$ cat src/rtl/i2c_target_resp.sv
// I2C target responder: START/STOP decode, 7-bit address match,
// host-side byte interface for writes and reads, no clock stretching.
module i2c_target_resp #(
    parameter logic [6:0] SLAVE_ADDR  = 7'h22,
    parameter int         SYNC_STAGES = 2
) (
    input  logic       clk_i,
    input  logic       rst_i,
    input  logic       scl_i,
    input  logic       sda_i,
    output logic       sda_o,
    output logic [7:0] rx_data_o,
    output logic       rx_valid_o,
    output logic       rx_first_o,
    input  logic       rx_ready_i,
    output logic       tx_req_o,
    input  logic [7:0] tx_data_i,
    input  logic       tx_valid_i,
    output logic       tx_underrun_o,
    output logic       busy_o,
    output logic       stop_o
);

    typedef enum logic [2:0] {
        IDLE, ADDR, ADDR_ACK, WR_DATA, WR_ACK, RD_DATA, RD_ACK, IGNORE
    } state_t;

    logic [SYNC_STAGES-1:0] scl_sync, sda_sync;
    logic scl_s, sda_s, scl_q, sda_q;
    logic scl_rise, scl_fall, start_det, stop_det;

    state_t state, state_n;
    logic [2:0] cnt, cnt_n;
    logic [7:0] shreg, shreg_n, rx_data, rx_data_n;
    logic [7:0] tx_sh, tx_sh_n, tx_lat, tx_lat_n;
    logic tx_have, tx_have_n, tx_pend, tx_pend_n;
    logic first, first_n, ack_drv, ack_drv_n;
    logic byte_done, byte_done_n, need_load, need_load_n;
    logic rd, rd_n, busy, busy_n, sda, sda_n;
    logic rx_valid, rx_valid_n, rx_first, rx_first_n;
    logic tx_req, tx_req_n, underrun, underrun_n, stop, stop_n;
    logic [7:0] ld_byte;
    logic ld_under;

    // Bus idles high, so the synchronizers reset to 1.
    always_ff @(posedge clk_i or negedge rst_i) begin
        if (!rst_i) begin
            scl_sync <= '1;
            sda_sync <= '1;
            scl_q    <= 1'b1;
            sda_q    <= 1'b1;
        end else begin
            scl_sync <= {scl_sync[SYNC_STAGES-2:0], scl_i};
            sda_sync <= {sda_sync[SYNC_STAGES-2:0], sda_i};
            scl_q    <= scl_s;
            sda_q    <= sda_s;
        end
    end

    assign scl_s     = scl_sync[SYNC_STAGES-1];
    assign sda_s     = sda_sync[SYNC_STAGES-1];
    assign scl_rise  = scl_s & ~scl_q;
    assign scl_fall  = ~scl_s & scl_q;
    assign start_det = scl_s & scl_q & sda_q & ~sda_s;
    assign stop_det  = scl_s & scl_q & ~sda_q & sda_s;

    // Byte to put on the bus when the MSB slot opens; 8'hFF if the host missed it.
    assign ld_under = ~tx_have & ~(tx_pend & tx_valid_i);
    assign ld_byte  = tx_have ? tx_lat :
                      (tx_pend & tx_valid_i) ? tx_data_i : 8'hFF;

    always_ff @(posedge clk_i or negedge rst_i) begin
        if (!rst_i) begin
            state     <= IDLE;
            cnt       <= '0;
            shreg     <= '0;
            rx_data   <= '0;
            tx_sh     <= '0;
            tx_lat    <= '0;
            tx_have   <= 1'b0;
            tx_pend   <= 1'b0;
            first     <= 1'b0;
            ack_drv   <= 1'b0;
            byte_done <= 1'b0;
            need_load <= 1'b0;
            rd        <= 1'b0;
            busy      <= 1'b0;
            sda       <= 1'b1;
            rx_valid  <= 1'b0;
            rx_first  <= 1'b0;
            tx_req    <= 1'b0;
            underrun  <= 1'b0;
            stop      <= 1'b0;
        end else begin
            state     <= state_n;
            cnt       <= cnt_n;
            shreg     <= shreg_n;
            rx_data   <= rx_data_n;
            tx_sh     <= tx_sh_n;
            tx_lat    <= tx_lat_n;
            tx_have   <= tx_have_n;
            tx_pend   <= tx_pend_n;
            first     <= first_n;
            ack_drv   <= ack_drv_n;
            byte_done <= byte_done_n;
            need_load <= need_load_n;
            rd        <= rd_n;
            busy      <= busy_n;
            sda       <= sda_n;
            rx_valid  <= rx_valid_n;
            rx_first  <= rx_first_n;
            tx_req    <= tx_req_n;
            underrun  <= underrun_n;
            stop      <= stop_n;
        end
    end

    always_comb begin
        state_n     = state;
        cnt_n       = cnt;
        shreg_n     = shreg;
        rx_data_n   = rx_data;
        tx_sh_n     = tx_sh;
        tx_lat_n    = tx_lat;
        tx_have_n   = tx_have;
        tx_pend_n   = tx_pend;
        first_n     = first;
        ack_drv_n   = ack_drv;
        byte_done_n = byte_done;
        need_load_n = need_load;
        rd_n        = rd;
        busy_n      = busy;
        sda_n       = sda;
        rx_valid_n  = 1'b0;
        rx_first_n  = 1'b0;
        tx_req_n    = 1'b0;
        underrun_n  = 1'b0;
        stop_n      = 1'b0;

        if (tx_pend && tx_valid_i) begin
            tx_lat_n  = tx_data_i;
            tx_have_n = 1'b1;
            tx_pend_n = 1'b0;
        end

        if (start_det) begin
            state_n     = ADDR;
            cnt_n       = '0;
            sda_n       = 1'b1;
            ack_drv_n   = 1'b0;
            byte_done_n = 1'b0;
            need_load_n = 1'b0;
            tx_pend_n   = 1'b0;
            tx_have_n   = 1'b0;
        end else if (stop_det) begin
            state_n   = IDLE;
            sda_n     = 1'b1;
            stop_n    = busy;
            busy_n    = 1'b0;
            tx_pend_n = 1'b0;
            tx_have_n = 1'b0;
        end else begin
            unique case (state)
                IDLE: ;
                ADDR: begin
                    if (scl_rise) begin
                        shreg_n = {shreg[6:0], sda_s};
                        cnt_n   = 3'(cnt + 3'd1);
                        if (cnt == 3'd7) begin
                            if (shreg[6:0] == SLAVE_ADDR) begin
                                state_n   = ADDR_ACK;
                                busy_n    = 1'b1;
                                rd_n      = sda_s;
                                ack_drv_n = 1'b0;
                                if (sda_s) begin
                                    tx_req_n  = 1'b1;
                                    tx_pend_n = 1'b1;
                                    tx_have_n = 1'b0;
                                end
                            end else begin
                                state_n = IGNORE;
                                busy_n  = 1'b0;
                            end
                        end
                    end
                end
                ADDR_ACK: begin
                    if (scl_fall) begin
                        if (!ack_drv) begin
                            sda_n     = 1'b0;
                            ack_drv_n = 1'b1;
                        end else begin
                            ack_drv_n = 1'b0;
                            cnt_n     = '0;
                            if (rd) begin
                                state_n     = RD_DATA;
                                sda_n       = ld_byte[7];
                                tx_sh_n     = {ld_byte[6:0], 1'b0};
                                underrun_n  = ld_under;
                                tx_have_n   = 1'b0;
                                tx_pend_n   = 1'b0;
                                need_load_n = 1'b0;
                            end else begin
                                state_n     = WR_DATA;
                                sda_n       = 1'b1;
                                first_n     = 1'b1;
                                byte_done_n = 1'b0;
                            end
                        end
                    end
                end
                WR_DATA: begin
                    if (scl_rise && !byte_done) begin
                        shreg_n = {shreg[6:0], sda_s};
                        cnt_n   = 3'(cnt + 3'd1);
                        if (cnt == 3'd7) begin
                            rx_data_n   = {shreg[6:0], sda_s};
                            byte_done_n = 1'b1;
                        end
                    end else if (scl_fall && byte_done) begin
                        if (rx_ready_i) begin
                            sda_n      = 1'b0;
                            rx_valid_n = 1'b1;
                            rx_first_n = first;
                        end
                        first_n     = 1'b0;
                        byte_done_n = 1'b0;
                        state_n     = WR_ACK;
                    end
                end
                WR_ACK: begin
                    if (scl_fall) begin
                        sda_n   = 1'b1;
                        cnt_n   = '0;
                        state_n = WR_DATA;
                    end
                end
                RD_DATA: begin
                    if (scl_fall) begin
                        if (need_load) begin
                            sda_n       = ld_byte[7];
                            tx_sh_n     = {ld_byte[6:0], 1'b0};
                            underrun_n  = ld_under;
                            tx_have_n   = 1'b0;
                            tx_pend_n   = 1'b0;
                            need_load_n = 1'b0;
                            cnt_n       = '0;
                        end else if (cnt == 3'd7) begin
                            sda_n   = 1'b1;
                            state_n = RD_ACK;
                        end else begin
                            sda_n   = tx_sh[7];
                            tx_sh_n = {tx_sh[6:0], 1'b0};
                            cnt_n   = 3'(cnt + 3'd1);
                        end
                    end
                end
                RD_ACK: begin
                    if (scl_rise) begin
                        if (!sda_s) begin
                            state_n     = RD_DATA;
                            need_load_n = 1'b1;
                            tx_req_n    = 1'b1;
                            tx_pend_n   = 1'b1;
                            tx_have_n   = 1'b0;
                        end else begin
                            state_n = IGNORE;
                        end
                    end
                end
                IGNORE: ;
                default: state_n = IDLE;
            endcase
        end
    end

    assign sda_o         = sda;
    assign rx_data_o     = rx_data;
    assign rx_valid_o    = rx_valid;
    assign rx_first_o    = rx_first;
    assign tx_req_o      = tx_req;
    assign tx_underrun_o = underrun;
    assign busy_o        = busy;
    assign stop_o        = stop;

endmodule
$ cat config.mk
export PLATFORM = ihp-sg13g2
export DESIGN_NAME = i2c_target_resp
export DESIGN_NICKNAME = d
export VERILOG_FILES = /design/src/rtl/i2c_target_resp.sv
export SDC_FILE = /design/constraint.sdc
export NUM_CORES = 1
export LEC_CHECK = 0
export BUFFER_PORTS_ARGS = -buffer_cell sg13g2_buf_2
export CAP_MARGIN = 40
export CORE_MARGIN = 24
export CORE_UTILIZATION = 55
export CTS_CLUSTER_SIZE = 8
export DETAILED_ROUTE_END_ITERATION = 8
export GPL_ROUTABILITY_DRIVEN = 0
export PLACE_DENSITY = 0.74
export SLEW_MARGIN = 10
export SYNTH_ARGS = -nofsm -noshare
export SYNTH_HDL_FRONTEND = slang
export SYNTH_SLANG_ARGS = --single-unit
$ cat constraint.sdc
create_clock -name clk_i -period 1.4 [get_ports clk_i]
set_clock_uncertainty 0.15 [all_clocks]
set_input_delay 0.28 -clock clk_i [delete_from_list [all_inputs] [get_ports clk_i]]
set_output_delay 0.28 -clock clk_i [all_outputs]
set_load 0.005 [all_outputs]
== Word level (Yosys, flattened, before mapping) ==
Index checks and enable logic that the tools add are counted.

* $add $sub $neg: 1
* Multipliers: 0
* Div/mod/pow operators: 0
* $lt $le $gt $ge: 0
* Equality and inequality tests: 46
* Shift-type cells: 0
* Muxes and demuxes: 150
* Bitwise logic cells: 17
* Reductions and logical operators: 28

{| class="wikitable"
|+ Operator list
! operator !! number
|-
| $mux 1 || 101
|-
| $mux 3 || 25
|-
| $mux 8 || 8
|-
| $ne 4x4->1 const B || 15
|-
| $ne 3x3->1 const B || 13
|-
| $reduce_and 8->1 || 3
|-
| $ne 2x2->1 const B || 10
|-
| $pmux 3 s6 || 1
|-
| $pmux 8 s2 || 1
|-
| $pmux 3 s5 || 1
|-
| $mux 7 || 2
|-
| $pmux 7 s2 || 1
|-
| $reduce_and 7->1 || 2
|-
| $eq 3x3->1 const B || 4
|-
| $pmux 1 s4 || 3
|-
| $reduce_and 12->1 || 1
|-
| $reduce_and 6->1 || 2
|-
| $reduce_bool 2->1 || 6
|-
| $reduce_bool 6->1 || 2
|-
| $pmux 1 s2 || 5
|-
| $reduce_and 5->1 || 2
|-
| $and 1x1->1 || 9
|-
| $reduce_and 9->1 || 1
|-
| $not 1->1 || 8
|-
| other kinds (12) || 16
|}

* Flip-flop bits (word level): 57
* Latch bits: 0
* Bits in writable memories: 0
* Bits in read-only memories: 0
* Output and inout bits: 15
* Logic and storage cells: 266
* Memories kept: 0

== Longest topological paths before layout ==
* Depth in word-level cells: 9
* Depth in mapped cells: 8
* Depth with buffers taken out: 6

== Worst setup path before layout ==
OpenSTA, ideal clock, no wires.

* Path type: reg-to-reg
* Start: register scl_q
* End: register rx_data[3], in the netlist rx_data_o[3]
* Arrival time: 0.938 ns
* Required time: 1.128 ns
* Setup slack: 0.190 ns
* Stages on the path, launching flop included: 6
* Buffers on the path: 1
* Path through: dfrbpq_1 -> nor2b_2 -> nand2_2 -> nor4_1 -> buf_2 -> mux2_1

* Cells in the longest elaborated chain, start to end: 5

{| class="wikitable"
|+ Ends and longest elaborated chain
! item !! RTL line !! text
|-
| start, declared || 29 || <nowiki>logic scl_s, sda_s, scl_q, sda_q;</nowiki>
|-
| start signal, assigned || 55 || <nowiki>scl_q <= scl_s;</nowiki>
|-
| $and 1x1->1 || 64, 65 ||
|-
| $and 1x1->1 (on tied branches) (2 in series) || 65, 64 ||
|-
| $not 1->1 (no line) || - ||
|-
| $reduce_and 5->1 (no line) (*) || - ||
|-
| end signal, assigned || 98 || <nowiki>rx_data <= rx_data_n;</nowiki>
|-
| end, declared || 34 || <nowiki>logic [7:0] shreg, shreg_n, rx_data, rx_data_n;</nowiki>
|}

Every way passes the cells marked *; elsewhere a longest branch is shown, timed or not.
A chain may end at the register's enable or synchronous reset.

== Worst setup path in the final report ==
* Start: register state[1]
* End: register state[0]

* Cells in the longest elaborated chain, start to end: 4

{| class="wikitable"
|+ Ends and longest elaborated chain
! item !! RTL line !! text
|-
| start, declared || 32 || <nowiki>state_t state, state_n;</nowiki>
|-
| start signal, assigned || 95 || <nowiki>state <= state_n;</nowiki>
|-
| $eq 3x3->1, or another cell as far along || 163 || <nowiki>unique case (state)</nowiki>
|-
| $pmux 3 s6 || 163 ||
|-
| $mux 3 || 155 || <nowiki>end else if (stop_det) begin</nowiki>
|-
| $mux 3 || 146 || <nowiki>if (start_det) begin</nowiki>
|}

Parallel ways exist; a longest one is shown, timed or not.

==> results.txt <==
The flow ran to the end, and the final reports show no timing, DRC or antenna violations. The worst setup path is of the flop to flop kind. The number of pins with negative max-slew slack in the final report was 0. The number of max-fanout violations in the final report is 0, and the clock latency on the worst-skew pair is 230 ps.

Cell internal power was estimated by the tool at 3820 uW. Counting every net in the synthesized netlist gives 322. The first global-routing pass estimated 15,600 um of wire. Data on the critical path arrives at its endpoint at 1330 ps. The number of synthesized register bits was 56.

For the sequential share of power, the log shows 0.584. Sorting the synthesized cells by area gives the leading types as sg13g2_dfrbpq_1 (50%), sg13g2_mux2_1 (12%), sg13g2_o21ai_1 (4.0%). The mean instance size in the synthesized netlist is 17.7 um2. The first routing iteration left 153 violations.

The measured slew at the worst slew-check pin came out at 266 ps. For this design the static power due to leakage is 0.240 uW. The first detailed-routing pass ran for 4 iterations.

The combinational cell fraction of total power was 0.309; the shortest period the worst path allows was 1360 ps. Buffers placed on the I/O ports in this run total 28. For the total core area, the log shows 9390 um2.

The net load switching power came out at 1380 uW. The sequential share of the synthesized area came out at 0.502. In this run the vertical extent of the chip is 148 um. In the synthesized netlist the dominant register cell turns out to be sg13g2_dfrbpq_1. For the Metal3 wire length, the log shows 4420 um. The design received a total of 0 well taps at floorplan. The tree built by TritonCTS fans out to 56 sinks.

The tools report the number of violations of the max-capacitance limit as 0. Dividing the detail-routed wire length by the instance count gives 25.3 um. Setup violations remaining at the end of the flow were counted as 0. Compared with the post-synthesis result, the final layout area differs by 11.7%.

The tools report the worst slew margin relative to its limit as 0.894. TritonCTS built the clock tree. The cell count after placement is 363. The total of warnings raised by yosys is 1, and the worst-path maximum fanout is 8.

The tools report the cell at the root of the clock tree as sg13g2_buf_4. The worst hold path belongs to the class flop to flop. At the placement stage, the worst setup path has a slack of 51.3 ps. Power spread over the standard cell area amounts to 852 nW/um2. The utilization after layout was 0.650. The length of routed Metal4 wiring is 431 um. Data on the critical path is required at its endpoint by 1370 ps.

Detailed routing inserted a total of 2,435 vias. Entering global routing, the biggest net connects 9 pins. The worst path meets setup with 39.8 ps of slack. The tools report the distinct cell type count after synthesis as 36. The run gives 0 as the residual DRC count.

The H-tree depth is 3, and the number of nets in the layout is 394. The ratio of cells with drive above 1 in the final layout was 0.196. Across the VDD grid, the largest voltage drop is 0.00996 V. The number of global-route vias before repair is 2,548.

The fraction of power consumed by the clock network was 0.107. After detailed routing, the total wire length is 9570 um. The area share of the leading cell type in the synthesized netlist is 0.502. The number of antenna diodes in the final layout is 0. After clock tree synthesis, the clock-pin slew on the worst setup and hold paths is 50 ps. The worst register-to-register path has a setup slack of 40 ps. The maximum clock path buffer count is 2. The die area was 21,800 um2; the number of nets with antenna violations after detailed routing was 0. After synthesis the cells add up to 5460 um2.

The logs give 0 for the number of hold-slack violations in the final timing report and 4700 um for the Metal2 wire length. The final worst-path cycle share is 0.972, and the layout filler cell count is 468. The largest total area in the synthesized netlist belongs to sg13g2_dfrbpq_1. The peak clock frequency supported by timing was 735 MHz. The tools report the count of non-filler cells in the finished layout as 378.

The run gives 0.0628 as the total routing usage reported by global routing. The total power of the final layout is 5200 uW. Detailed placement finished with a half-perimeter wire length of 7410 um. In this run the horizontal extent of the chip is 148 um. The routed via count divided by cell count works out to 6.44. STA classifies the critical path endpoint as a flop. After global routing the overflow that remains totals 0.

The floorplan has 25 rows. The cell count after synthesis came out at 308. The initial antenna violation count was 0.

29 I/O pins were placed. Setup total negative slack on the finished layout was measured at 0 ps. Buffers inserted during clock tree synthesis total 9. Initial core utilization: 0.582. The worst setup path is launched from a flop. The switching power as a share of total power came out at 0.265.
[power by group through the flow]
stage | logic (uW) | clock network [uW] | registers (uW)
2_1_floorplan | 1320 | 0 | 2940
3_3_place_gp | 1540 | 0 | 3040
3_5_place_dp | 1560 | 0 | 3050
4_1_cts | 1580 | 577 | 3020
5_1_grt | 1770 | 638 | 3090
6_report | 1610 | 554 | 3040
[kinds of logic (layout without fill, tap and decap cells)]
kind of cell | Yosys count | count (layout) | share of synthesized area
and+or+nand+nor | 118 | 118 | 0.205
buffers and inverters | 34 | 104 | 0.0565
xor gates and xnor gates | 1 | 1 | 0.00266
muxes | 35 | 35 | 0.116
DFF | 56 | 56 | 0.502
AOI/OAI and AO/OA | 64 | 64 | 0.117
[synthesized netlist by cell type, drive strengths merged, types with 3 or more instances]
| cell | n |
|---|---|
| buf | 15 |
| and2 | 8 |
| o21ai | 24 |
| mux2 | 35 |
| nand2b | 18 |
| a221oi | 3 |
| a22oi | 13 |
| nand3b | 4 |
| dfrbpq | 56 |
| nor2 | 22 |
| nand3 | 12 |
| or3 | 3 |
| nor3 | 8 |
| inv | 19 |
| a21oi | 18 |
| a21o | 6 |
| nor2b | 9 |
| nand2 | 24 |
| nor4 | 3 |
[placed cells by master, fill, tap and decap left out, types with 2 or more instances in the layout]
cell type             instances
sg13g2_nand2_1               21
sg13g2_buf_2                 33
sg13g2_buf_8                  2
sg13g2_inv_2                  2
sg13g2_a21o_1                 6
sg13g2_nor2b_2                7
sg13g2_o21ai_1               24
sg13g2_buf_1                 36
sg13g2_a21oi_1               18
sg13g2_nand3b_1               4
sg13g2_nand3_1               12
sg13g2_or2_1                  2
sg13g2_buf_4                 12
sg13g2_nor3_1                 5
sg13g2_nand2b_1              15
sg13g2_a22oi_1               13
sg13g2_a221oi_1               3
sg13g2_nor2b_1                2
sg13g2_or3_1                  3
sg13g2_nor2_1                21
sg13g2_dlygate4sd3_1          2
sg13g2_mux2_1                35
sg13g2_dfrbpq_1              51
sg13g2_and2_1                 8
sg13g2_inv_1                 17
sg13g2_nor4_2                 2
sg13g2_dfrbpq_2               5
sg13g2_nand2b_2               3
sg13g2_nand2_2                3
sg13g2_nor3_2                 3
[registers in the layout, indices dropped and copies added, names as in the netlist, 2 cells and up]
name and cells:
rx_data_o 8, scl_sync 2, state 3, tx_sh 7, sda_sync 2, cnt 3, tx_lat 8, shreg 7
[path summary, 6_finish.rpt]
kind                             start      endpoint  cells after the start
max                           state[1]      state[0]                      7
min                        sda_sync[0]   sda_sync[1]                      0
max reg2reg                   state[1]      state[0]                      7
min reg2reg                sda_sync[0]   sda_sync[1]                      0
max in group asynchronous        rst_i  rx_data_o[5]                      2
min in group asynchronous        rst_i         first                      1
[cell type report]
class                           count  area [um2]  share of cell area
Sequential cell                    56        2750               0.451
Multi-Input combinational cell    218        2430               0.398
Inverter                           19         107              0.0175
Clock buffer                        9         131              0.0214
Timing Repair Buffer               76         684               0.112
[worst max-delay path, cell delays in order, from the launching register on]
cell             delay [ps]
sg13g2_dfrbpq_2         230
sg13g2_buf_2            130
sg13g2_nor2b_1           90
sg13g2_a22oi_1          120
sg13g2_and4_1           240
sg13g2_nand2_2           90
sg13g2_a22oi_1          110
sg13g2_a21o_1            90
[metrics by stage]
stage / area (um2) / hold WS [ps]
global placement: 5870 / 34.3
floorplan: 5460 / 33.6
CTS: 6030 / 48.4
finish: 6100 / 47.6
global route: 6100 / 43.5
detailed placement: 5870 / 34.2
[repair_timing]
action,4_1_cts,5_1_grt
endpoints found under the hold margin,2,0
endpoints found under the setup margin,0,29
setup buffers,0,4
gates resized for setup,0,8
hold buffers,2,0
[metal layers]
| layer | part of all wire | global-route usage |
|---|---|---|
| Metal5 | 0.0018 | 0 |
| Metal3 | 0.46 | 0.108 |
| Metal4 | 0.045 | 0.00169 |
| Metal2 | 0.49 | 0.146 |
No activity file was read; power rests on OpenSTA's default activity.
